===== config.mk =====
export PLATFORM = asap7
export DESIGN_NAME = muldiv_unit
export DESIGN_NICKNAME = d
export VERILOG_FILES = /design/src/rtl/muldiv_unit.sv
export SDC_FILE = /design/constraint.sdc
export NUM_CORES = 1
export LEC_CHECK = 0
export BUFFER_PORTS_ARGS = -buffer_cell BUFx2_ASAP7_75t_R
export CAP_MARGIN = 20
export CORE_MARGIN = 1.5
export CORE_UTILIZATION = 63
export CORNER = BC
export DETAILED_ROUTE_END_ITERATION = 8
export GPL_TIMING_DRIVEN = 0
export PLACE_DENSITY = 0.84
export SLEW_MARGIN = 15
export SYNTH_ARGS = -nofsm -noshare
export SYNTH_HDL_FRONTEND = slang
export SYNTH_SLANG_ARGS = --single-unit

===== constraint.sdc =====
# times in ps, capacitances in fF
create_clock -name clock -period 405 [get_ports clock]
set_clock_uncertainty 15 [all_clocks]
set_input_delay 40.5 -clock clock [delete_from_list [all_inputs] [get_ports clock]]
set_output_delay 40.5 -clock clock [all_outputs]
set_load 2 [all_outputs]

===== src/rtl/muldiv_unit.sv =====
// Iterative multiply/divide engine sharing one shifter and adder; owns the HI/LO result registers.
// Optional build macro MULDIV_EARLY_EXIT_EN enables early termination of multiplies.
module muldiv_unit #(
    parameter  int WIDTH = 32,
    localparam int CNT_W = $clog2(WIDTH) + 1
) (
    input  logic             clock,
    input  logic             reset,
    input  logic             start,
    input  logic [1:0]       op,
    input  logic [WIDTH-1:0] a,
    input  logic [WIDTH-1:0] b,
    output logic             busy,
    output logic             done,
    output logic             div0,
    output logic [WIDTH-1:0] hi,
    output logic [WIDTH-1:0] lo,
    output logic [1:0]       dbg_state
);

    // Command handshake: start is taken only in IDLE and not during the done cycle;
    // busy covers the whole operation and done (with div0 on a zero divisor) pulses once at the end.
    localparam logic [1:0] S_IDLE = 2'd0;
    localparam logic [1:0] S_PREP = 2'd1;
    localparam logic [1:0] S_RUN  = 2'd2;
    localparam logic [1:0] S_FIX  = 2'd3;

    logic [1:0]         state_q, state_d;
    logic [CNT_W-1:0]   cnt_q, cnt_d;
    logic [1:0]         op_q, op_d;
    logic [WIDTH-1:0]   a_q, a_d, b_q, b_d;
    logic [WIDTH-1:0]   hi_q, hi_d, lo_q, lo_d;
    logic [2*WIDTH-1:0] acc_q, acc_d;
    logic               neg_lo_q, neg_lo_d, neg_hi_q, neg_hi_d;
    logic               zero_q, zero_d;
    logic               busy_q, busy_d, done_q, done_d, div0_q, div0_d;

    logic               is_div, is_sgn, a_neg, b_neg;
    logic [WIDTH-1:0]   a_mag, b_mag;
    logic [WIDTH:0]     add_x, add_y;
    logic               add_cin;
    logic [WIDTH+1:0]   add_s;
    logic               early;

    assign is_div = op_q[1];
    assign is_sgn = ~op_q[0];
    assign a_neg  = is_sgn & a_q[WIDTH-1];
    assign b_neg  = is_sgn & b_q[WIDTH-1];
    assign a_mag  = a_neg ? -a_q : a_q;
    assign b_mag  = b_neg ? -b_q : b_q;

    // Multiply adds the multiplicand to the upper half; divide subtracts the divisor from the shifted remainder.
    always_comb begin
        if (is_div) begin
            add_x   = acc_q[2*WIDTH-1:WIDTH-1];
            add_y   = ~{1'b0, b_q};
            add_cin = 1'b1;
        end else begin
            add_x   = {1'b0, acc_q[2*WIDTH-1:WIDTH]};
            add_y   = {1'b0, a_q};
            add_cin = 1'b0;
        end
        add_s = {1'b0, add_x} + {1'b0, add_y} + {{(WIDTH+1){1'b0}}, add_cin};
    end

`ifdef MULDIV_EARLY_EXIT_EN
    logic [CNT_W-1:0] skip_sh;
    logic [WIDTH-1:0] low_mask;
    // The low cnt_q bits of the lower half are the multiplier bits still to be consumed.
    assign skip_sh  = CNT_W'(WIDTH) - cnt_q;
    assign low_mask = {WIDTH{1'b1}} >> skip_sh;
    assign early    = ~is_div & ((acc_q[WIDTH-1:0] & low_mask) == '0);
`else
    assign early    = 1'b0;
`endif

    always_comb begin
        state_d  = state_q;
        cnt_d    = cnt_q;
        op_d     = op_q;
        a_d      = a_q;
        b_d      = b_q;
        hi_d     = hi_q;
        lo_d     = lo_q;
        acc_d    = acc_q;
        neg_lo_d = neg_lo_q;
        neg_hi_d = neg_hi_q;
        zero_d   = zero_q;
        busy_d   = busy_q;
        done_d   = 1'b0;
        div0_d   = 1'b0;
        case (state_q)
            S_IDLE: begin
                if (start && !done_q) begin
                    op_d    = op;
                    a_d     = a;
                    b_d     = b;
                    zero_d  = 1'b0;
                    busy_d  = 1'b1;
                    state_d = S_PREP;
                end
            end
            S_PREP: begin
                a_d      = a_mag;
                b_d      = b_mag;
                neg_lo_d = a_neg ^ b_neg;
                neg_hi_d = is_div ? a_neg : (a_neg ^ b_neg);
                acc_d    = {{WIDTH{1'b0}}, (is_div ? a_mag : b_mag)};
                if (is_div && b_q == '0) begin
                    zero_d  = 1'b1;
                    state_d = S_FIX;
                end else begin
                    cnt_d   = CNT_W'(WIDTH);
                    state_d = S_RUN;
                end
            end
            S_RUN: begin
                if (early) begin
                    acc_d   = acc_q >> cnt_q;
                    cnt_d   = '0;
                    state_d = S_FIX;
                end else begin
                    if (is_div) begin
                        // A carry out means the trial remainder did not go negative.
                        if (add_s[WIDTH+1]) begin
                            acc_d = {add_s[WIDTH-1:0], acc_q[WIDTH-2:0], 1'b1};
                        end else begin
                            acc_d = {acc_q[2*WIDTH-2:0], 1'b0};
                        end
                    end else begin
                        acc_d = {(acc_q[0] ? add_s[WIDTH:0] : {1'b0, acc_q[2*WIDTH-1:WIDTH]}),
                                 acc_q[WIDTH-1:1]};
                    end
                    cnt_d = cnt_q - CNT_W'(1);
                    if (cnt_q == CNT_W'(1)) begin
                        state_d = S_FIX;
                    end
                end
            end
            default: begin
                state_d = S_IDLE;
                busy_d  = 1'b0;
                done_d  = 1'b1;
                if (zero_q) begin
                    div0_d = 1'b1;
                end else if (is_div) begin
                    lo_d = neg_lo_q ? -acc_q[WIDTH-1:0] : acc_q[WIDTH-1:0];
                    hi_d = neg_hi_q ? -acc_q[2*WIDTH-1:WIDTH] : acc_q[2*WIDTH-1:WIDTH];
                end else begin
                    {hi_d, lo_d} = neg_lo_q ? -acc_q : acc_q;
                end
            end
        endcase
    end

    always_ff @(posedge clock or negedge reset) begin
        if (!reset) begin
            state_q  <= S_IDLE;
            cnt_q    <= '0;
            op_q     <= '0;
            a_q      <= '0;
            b_q      <= '0;
            hi_q     <= '0;
            lo_q     <= '0;
            acc_q    <= '0;
            neg_lo_q <= 1'b0;
            neg_hi_q <= 1'b0;
            zero_q   <= 1'b0;
            busy_q   <= 1'b0;
            done_q   <= 1'b0;
            div0_q   <= 1'b0;
        end else begin
            state_q  <= state_d;
            cnt_q    <= cnt_d;
            op_q     <= op_d;
            a_q      <= a_d;
            b_q      <= b_d;
            hi_q     <= hi_d;
            lo_q     <= lo_d;
            acc_q    <= acc_d;
            neg_lo_q <= neg_lo_d;
            neg_hi_q <= neg_hi_d;
            zero_q   <= zero_d;
            busy_q   <= busy_d;
            done_q   <= done_d;
            div0_q   <= div0_d;
        end
    end

    assign busy      = busy_q;
    assign done      = done_q;
    assign div0      = div0_q;
    assign hi        = hi_q;
    assign lo        = lo_q;
    assign dbg_state = state_q;

endmodule


==> flow_summary_export.csv, run 1 <==
group,metric,value,unit
status,status,"complete, no violations",
die,die_y,24.62,um
die,io_pins,138,
sta,relSlewSlack,39.25,%
run,drv_cap,0,
global_route,grt_pass1_vias,22762,
die,rows,79,
power,comb_power_share,78.7,%
route,ant_nets,0,
sta,fmax,2492,MHz
route,dr_wl_m4,1.981,mm
worst_setup_path,r2r_end,"acc_q[58]",
worst_setup_path,crit_end,"acc_q[58]",
cells_and_area,nets,2898,
power,seqPwrFrac,15.1,%
route,drc,0,
route,drtPass1Iterations,6,
route,drt-vias-per-instance,8.790,
synth,yosys.area.top_type_share,26.77,%
cells_and_area,multi_input_area,188.8,um2
die,start_util,63.93,%
worst_setup_path,slowest_stage,"DFFASRHQNx1",
clock_network,cts-root-buf,"BUFx8",
cells_and_area,ff_latch_area,78.85,um2
synth,synth_compound_area_share,30.55,%
placed_design,gp_congestion,0.7171,
route,routedLengthm2,2.585,mm
power,power.internal,5680,uW
synth,synthCells,2374,
synth,ys_types,46,
worst_setup_path,crit_cells,14,
sta,setup_viol,0,
synth,synthXorXnorAreaFrac,10.94,%
power,p_per_area,31930,nW/um2
sta,finalCritPeriodShare,99.07,%
placed_design,hpwlAfterDp,7.579,mm
worst_setup_path,crit_type,"reg -> reg",
route,drtIter0Drc,717,
synth,synthAdderAreaFrac,1.094,%
die,die_w,24.62,um
clock_network,cts_setup_buffers,0,
worst_setup_path,arrival,435,ps
worst_setup_path,startpoint,"op_q[1]",
worst_setup_path,crit_fanout,10,
clock_network,clk_pin_slew,13,ps
worst_setup_path,r2r-start,"op_q[1]",
cells_and_area,fill_cells,2419,
route,drt-total-wl,9.625,mm
worst_setup_path,crit_buf_inv,5,
die,dieArea,606.3,um2
global_route,globalRoutem3Util,36.30,%
worst_setup_path,reg2regPathDepth,14,
synth,yosys.area_share.simple,21.51,%
synth,ys_seq_area_share,26.77,%
cells_and_area,synthToLayoutAreaGrowth,12.45,%
sta,min_period,401.2,ps
synth,netlist_area,294.6,um2
die,core_area,460.7,um2
clock_network,numCtsBuffers,14,
clock_network,clock_latency,65,ps
route,routedWlPerCell,3.215,um
clock_network,cts.sinks,208,
cells_and_area,n_antenna_cell,0,
synth,yosys_warnings,1,
global_route,overflow,0,
worst_setup_path,slowest_delay,42,ps
global_route,m4_usage,8.875,%
global_route,use_m2,37.92,%
power,clkPwrFrac,6.1,%
synth,ys_dominant_reg_cell,"DFFASRHQNx1",
clock_network,cts_tree,"done",
worst_setup_path,startpoint_type,"register",
global_route,grt_pass1_wl,13.67,mm
hold_path,hold_path.class,"in -> reg",
power,p_sw,4897,uW
sta,hold_viol,0,
power,p_leak,0.1926,uW
power,ir_worst_vdd,13.88,mV
global_route,top_usage_layer,"M2",
sta,setup-tns-final,0,ps
worst_setup_path,r2r_slack,4,ps
synth,avgSynthCellArea,0.1241,um2
worst_setup_path,endpoint_kind,"register",
route,route.vias.total,26317,
worst_setup_path,path_cells,"BUFx6f -> INVx3 -> BUFx2 -> NAND2x1 -> AOI22x1 -> AND2x2 -> AND2x2 -> OA211x2 -> OR5x1 -> BUFx6f -> NAND2x2 -> BUFx4f -> OA31x2 -> AO211x2",
cells_and_area,drive_gt1_share,42.84,%
clock_network,cts_buffer_depth,3,
sta,rsz0062_at_grt,"false",
synth,netlist.top_cell.by_area,"DFFASRHQNx1",
sta,final_max_slew_viol_count,0,
placed_design,io_buffers,137,
synth,synth_area_leaders,"DFFASRHQNx1 (27%), AO21x1 (9.9%), XNOR2x2 (7.7%)",
power,switching_share,46.30,%
synth,yosys_register_bits,208,
synth,synthArstFlopShare,100.0,%
clock_network,cts_max_level,1,
global_route,grt_max_degree,82,
worst_setup_path,worstPathRequired,439,ps
worst_setup_path,critPathTopFamily,"simple AND/OR/NAND/NOR gates",
global_route,track_usage,18.11,%
synth,synth_comb_area_leader,"compound AO/OA/AOI/OAI gates",
route,wl_m3,4.472,mm
cells_and_area,finish.utilization,71.89,%
sta,tightest_slew,194.4,ps
-- sequential cells by signal, summed over array words and instances (netlist names), 2 cells and up --
register / count
hi: 32
lo: 32
op_q: 2
acc_q: 64
a_q: 32
cnt_q: 6
dbg_state: 2
b_q: 32
-- cell families (layout without fill, tap and decap cells) --
logic type / count (synthesis) / after routing
and+or+nand+nor: 698 / 698
buffers and inverters: 438 / 693
DFF: 208 / 208
AOI/OAI and AO/OA: 804 / 804
xor gates and xnor gates: 201 / 201
adders and majority gates: 24 / 24
other: 1 / 208
-- layout by cell type (no fill, tap or decap), drive strengths merged, types with 2 or more instances in the layout --
cell and instances:
AOI22 14, OA31 9, OAI21 43, OA22 19, BUF 480, NOR2 66, OR5 3, OAI22 5
OR4 8, OA221 12, OA211 79, XNOR2 142, OA21 124, NOR3 5, AND5 21, AOI221 2
AO221 34, MAJ 23, OA222 10, AOI21 39, DFFASRHQN 208, AND3 104, AO21 334, TIEHI 208
AND2 176, INV 212, AO222 2, AO32 19, AO31 6, AND4 45, NAND3 4, OR2 59
AO211 7, OR3 47, AOI211 6, XOR2 59, NAND2 160, AO22 40
-- tightest hold or removal path, stage by stage --
cell	delay, ps
BUFx2	13
OA221x2	24
AO21x1	13
-- metal layers --
layer	part of all wire (%)	vias up
M1	-	8907
M2	27	13641
M3	46	3205
M4	21	508
M5	5.3	50
M6	0.63	6
M7	0.11	-
-- how the worst min path moves through the flow --
stage,start,endpoint,slack (ps),depth (start not counted)
2_1_floorplan,reset,a_q[0],9,0
3_3_place_gp,acc_q[13],acc_q[13],32,1
3_5_place_dp,acc_q[13],acc_q[13],32,1
4_1_cts,b[4],b_q[4],0.02,4
5_1_grt,a[30],a_q[30],0.07,3
6_report,a[30],a_q[30],0.7,3
-- power groups by stage --
stage	combinational [uW]	sequential, uW	clock, uW
global placement	8000	1610	0
global route	8450	1620	665
CTS	8120	1590	643
detailed placement	8080	1610	0
finish	8330	1600	648
floorplan	6880	1550	0
-- repair_timing --
item	in CTS	in global routing
hold buffers	87	5
gates resized for setup	0	1
endpoints found under the setup margin	0	8
endpoints found under the hold margin	118	5
-- through the flow --
| step | instance area, um2 | cells | setup WS [ps] | power [uW] | hold WS [ps] |
|---|---|---|---|---|---|
| floorplan | 303.6 | 2581 | 57.98 | 8427 | 8.597 |
| global placement | 318.2 | 2876 | 17.18 | 9607 | 32.23 |
| detailed placement | 318.9 | 2878 | 14.89 | 9696 | 31.73 |
| CTS | 330.8 | 2989 | 12.48 | 10360 | 0.02415 |
| global route | 331.2 | 2994 | 2.517 | 10730 | 0.07402 |
| finish | 331.2 | 2994 | 3.778 | 10580 | 0.7481 |
-- cell usage after synthesis (5+ instances only) --
cell,n
AO21x1,334
INVx1,210
BUFx2,208
DFFASRHQNx1,208
AND2x2,176
NAND2x1,157
XNOR2x2,142
OA21x2,124
AND3x1,104
OA211x2,79
NOR2x1,66
OR2x2,59
XOR2x2,59
OR3x1,47
AND4x1,45
OAI21x1,43
AOI21x1,39
AO22x1,38
AO221x1,34
MAJx2,23
AND5x1,21
AO32x1,19
OA22x2,19
AOI22x1,14
OA221x2,12
OA222x2,10
OA31x2,9
BUFx6f,8
OR4x1,8
AO211x2,7
AO31x2,6
AOI211x1,6
BUFx3,6
NOR3x1,5
OAI22x1,5
-- area by class of cell --
type,count,share of cell area (%)
Multi-Input combinational cell,1727,57.01
Sequential cell,208,23.80
Buffer,227,5.313
Timing Repair Buffer,231,5.247
Inverter,211,2.795
Tie cell,208,2.747
Clock buffer,22,1.567
Tap cell,158,1.391
Clock inverter,2,0.1277
No activity file was read; power rests on OpenSTA's default activity.
==> inputs of run 2 (changes only) <==
--- a/config.mk
+++ b/config.mk
@@ -12,7 +12,7 @@
 export CORNER = BC
 export DETAILED_ROUTE_END_ITERATION = 8
 export GPL_TIMING_DRIVEN = 0
-export PLACE_DENSITY = 0.84
+export PLACE_DENSITY = 0.93
 export SLEW_MARGIN = 15
 export SYNTH_ARGS = -nofsm -noshare
 export SYNTH_HDL_FRONTEND = slang
==> flow_summary_export.csv, run 2 (synthesized netlist as in run 1, its figures left out) <==
group,metric,value,unit
clock_network,cts.sinks,208,
worst_setup_path,slowest_delay,43,ps
worst_setup_path,crit_type,"reg -> reg",
clock_network,clk_pin_slew,19,ps
route,drt-vias-per-instance,9.104,
cells_and_area,final_common_cell,"BUFx2",
global_route,grt_pass1_vias,23541,
route,drtPass1Iterations,4,
die,die_y,24.62,um
cells_and_area,multi_input_area,188.8,um2
sta,tightest_slew,143.7,ps
worst_setup_path,endpoint_kind,"register",
sta,setup-tns-final,0,ps
worst_setup_path,worstPathRequired,439,ps
run,drv_cap,0,
route,drtIter0Drc,754,
worst_setup_path,arrival,436,ps
route,routedWlPerCell,3.202,um
power,p_leak,0.1924,uW
global_route,track_usage,17.94,%
cells_and_area,fill_cells,2011,
cells_and_area,final_area,331.1,um2
power,switching_share,46.70,%
sta,relSlewSlack,55.09,%
clock_network,cts_tree,"done",
placed_design,gp_congestion,0.7392,
cells_and_area,largest_register_ff_count,64,
power,ir_worst_vdd,12.18,mV
die,die_w,24.62,um
placed_design,io_buffers,137,
clock_network,cts_max_level,1,
cells_and_area,registers.top_by_ff_count,"acc_q",
route,ant_nets,0,
global_route,grt_max_degree,71,
worst_setup_path,critPathTopFamily,"compound AO/OA/AOI/OAI gates",
die,io_pins,138,
power,comb_power_share,79.1,%
sta,final_max_slew_viol_count,0,
route,route.vias.total,27275,
die,core_area,460.7,um2
sta,setup_viol,0,
cells_and_area,mostFrequentLayoutCells,"BUFx2 (440), AO21x1 (334), INVx1 (210)",
worst_setup_path,startpoint_type,"register",
status,violations,"hold timing",
die,dieArea,606.3,um2
placed_design,place_area,319.2,um2
cells_and_area,synthToLayoutAreaGrowth,12.41,%
power,seqPwrFrac,15.2,%
die,rows,79,
clock_network,numCtsBuffers,13,
cells_and_area,drive_gt1_share,42.88,%
sta,hold_ws,-1.152,ps
worst_setup_path,slowest_stage,"DFFASRHQNx1",
worst_setup_path,crit_buf_inv,6,
power,p_per_area,31840,nW/um2
route,drt-total-wl,9.593,mm
worst_setup_path,path_cells,"BUFx6f -> INVx3 -> BUFx3 -> BUFx2 -> OAI21x1 -> OAI21x1 -> AOI211x1 -> OA211x2 -> OR5x1 -> BUFx6f -> NAND2x2 -> BUFx4f -> OA31x2 -> AO211x2",
sta,min_period,401.6,ps
die,start_util,63.93,%
cells_and_area,nets,2901,
route,drc,0,
sta,hold_viol,2,
power,clkPwrFrac,5.6,%
cells_and_area,n_antenna_cell,0,
sta,fmax,2490,MHz
sta,rsz0062_at_grt,"false",
global_route,overflow,0,
cells_and_area,ff_latch_area,78.85,um2
hold_path,hold_path.class,"in -> reg",
clock_network,clock_latency,68,ps
worst_setup_path,crit_fanout,10,
placed_design,hpwlAfterDp,7.485,mm
status,status,"finished, violations left",
power,power.internal,5619,uW
global_route,grt_pass1_wl,13.67,mm
power,p_sw,4924,uW
clock_network,cts_buffer_depth,3,
sta,finalCritPeriodShare,99.17,%
clock_network,cts-root-buf,"BUFx8",
-- run 2: cell count changes in the layout (fill, tap and decap cells not counted), sizes merged --
cell / change
INV: +5
BUF: -3
-- run 2: worst paths after layout --
| check | slack, ps | to | start | cells past startpoint |
|---|---|---|---|---|
| max reg2reg | 3 | acc_q[58] | op_q[1] | 14 |
| min reg2reg | 32 | acc_q[13] | acc_q[13] | 1 |
| min | -1 | b_q[6] | b[6] | 5 |
| max | 3 | acc_q[58] | op_q[1] | 14 |
| min in group asynchronous | 2 | a_q[11] | reset | 5 |
| max in group asynchronous | 222 | hi[29] | reset | 7 |
-- run 2: power groups by stage --
| stage | clock network (uW) | registers (uW) | logic, uW |
|---|---|---|---|
| floorplan | 0 | 1550 | 6880 |
| global placement | 0 | 1610 | 7940 |
| detailed placement | 0 | 1610 | 8050 |
| CTS | 588 | 1590 | 8100 |
| global route | 608 | 1610 | 8440 |
| finish | 596 | 1600 | 8340 |
-- run 2: stage by stage --
step	hold slack (ps)	utilization [%]	std cells	power [uW]	setup WS [ps]
after floorplan	8.597	-	2581	8427	57.98
after global placement	31.98	69.07	2876	9550	23.55
after detailed placement	31.23	69.28	2879	9664	22.73
after CTS	0.2379	71.87	2996	10280	19.64
after global routing	0.6265	71.87	2996	10660	0.7620
final	-1.152	71.87	2996	10540	3.377
-- run 2: layer usage --
layer / up-vias / routed length, um / GRT usage (%)
M3: 3735 / 4403 / 35.87
M6: 10 / 110 / 0.2389
M4: 705 / 2139 / 9.995
M7: - / 22 / 0.3571
M1: 8912 / - / -
M5: 100 / 552 / 5.632
M2: 13813 / 2366 / 36.39
-- run 2: worst register-to-register path, stage by stage, from the launching register on --
cell and delay (ps):
DFFASRHQNx1 43, BUFx6f 18, INVx3 12, BUFx3 23
BUFx2 36, OAI21x1 16, OAI21x1 17, AOI211x1 26
OA211x2 32, OR5x1 34, BUFx6f 18, NAND2x2 22
BUFx4f 23, OA31x2 30, AO211x2 20
-- run 2: final cells by class --
cell class / instances / area share [%]
clock inverters: 7 / 0.2818
tie cells: 208 / 2.748
repair buffers: 235 / 5.412
flip-flops and latches: 208 / 23.81
inverters: 211 / 2.796
well taps: 158 / 1.391
multi-input cells: 1727 / 57.03
clock buffers: 15 / 1.220
plain buffers: 227 / 5.310
-- run 2: repair_timing --
item                                   CTS  global route
setup buffers                            0             0
gates resized for setup                  0             0
endpoints found under the hold margin  106             0
hold buffers                            95             0
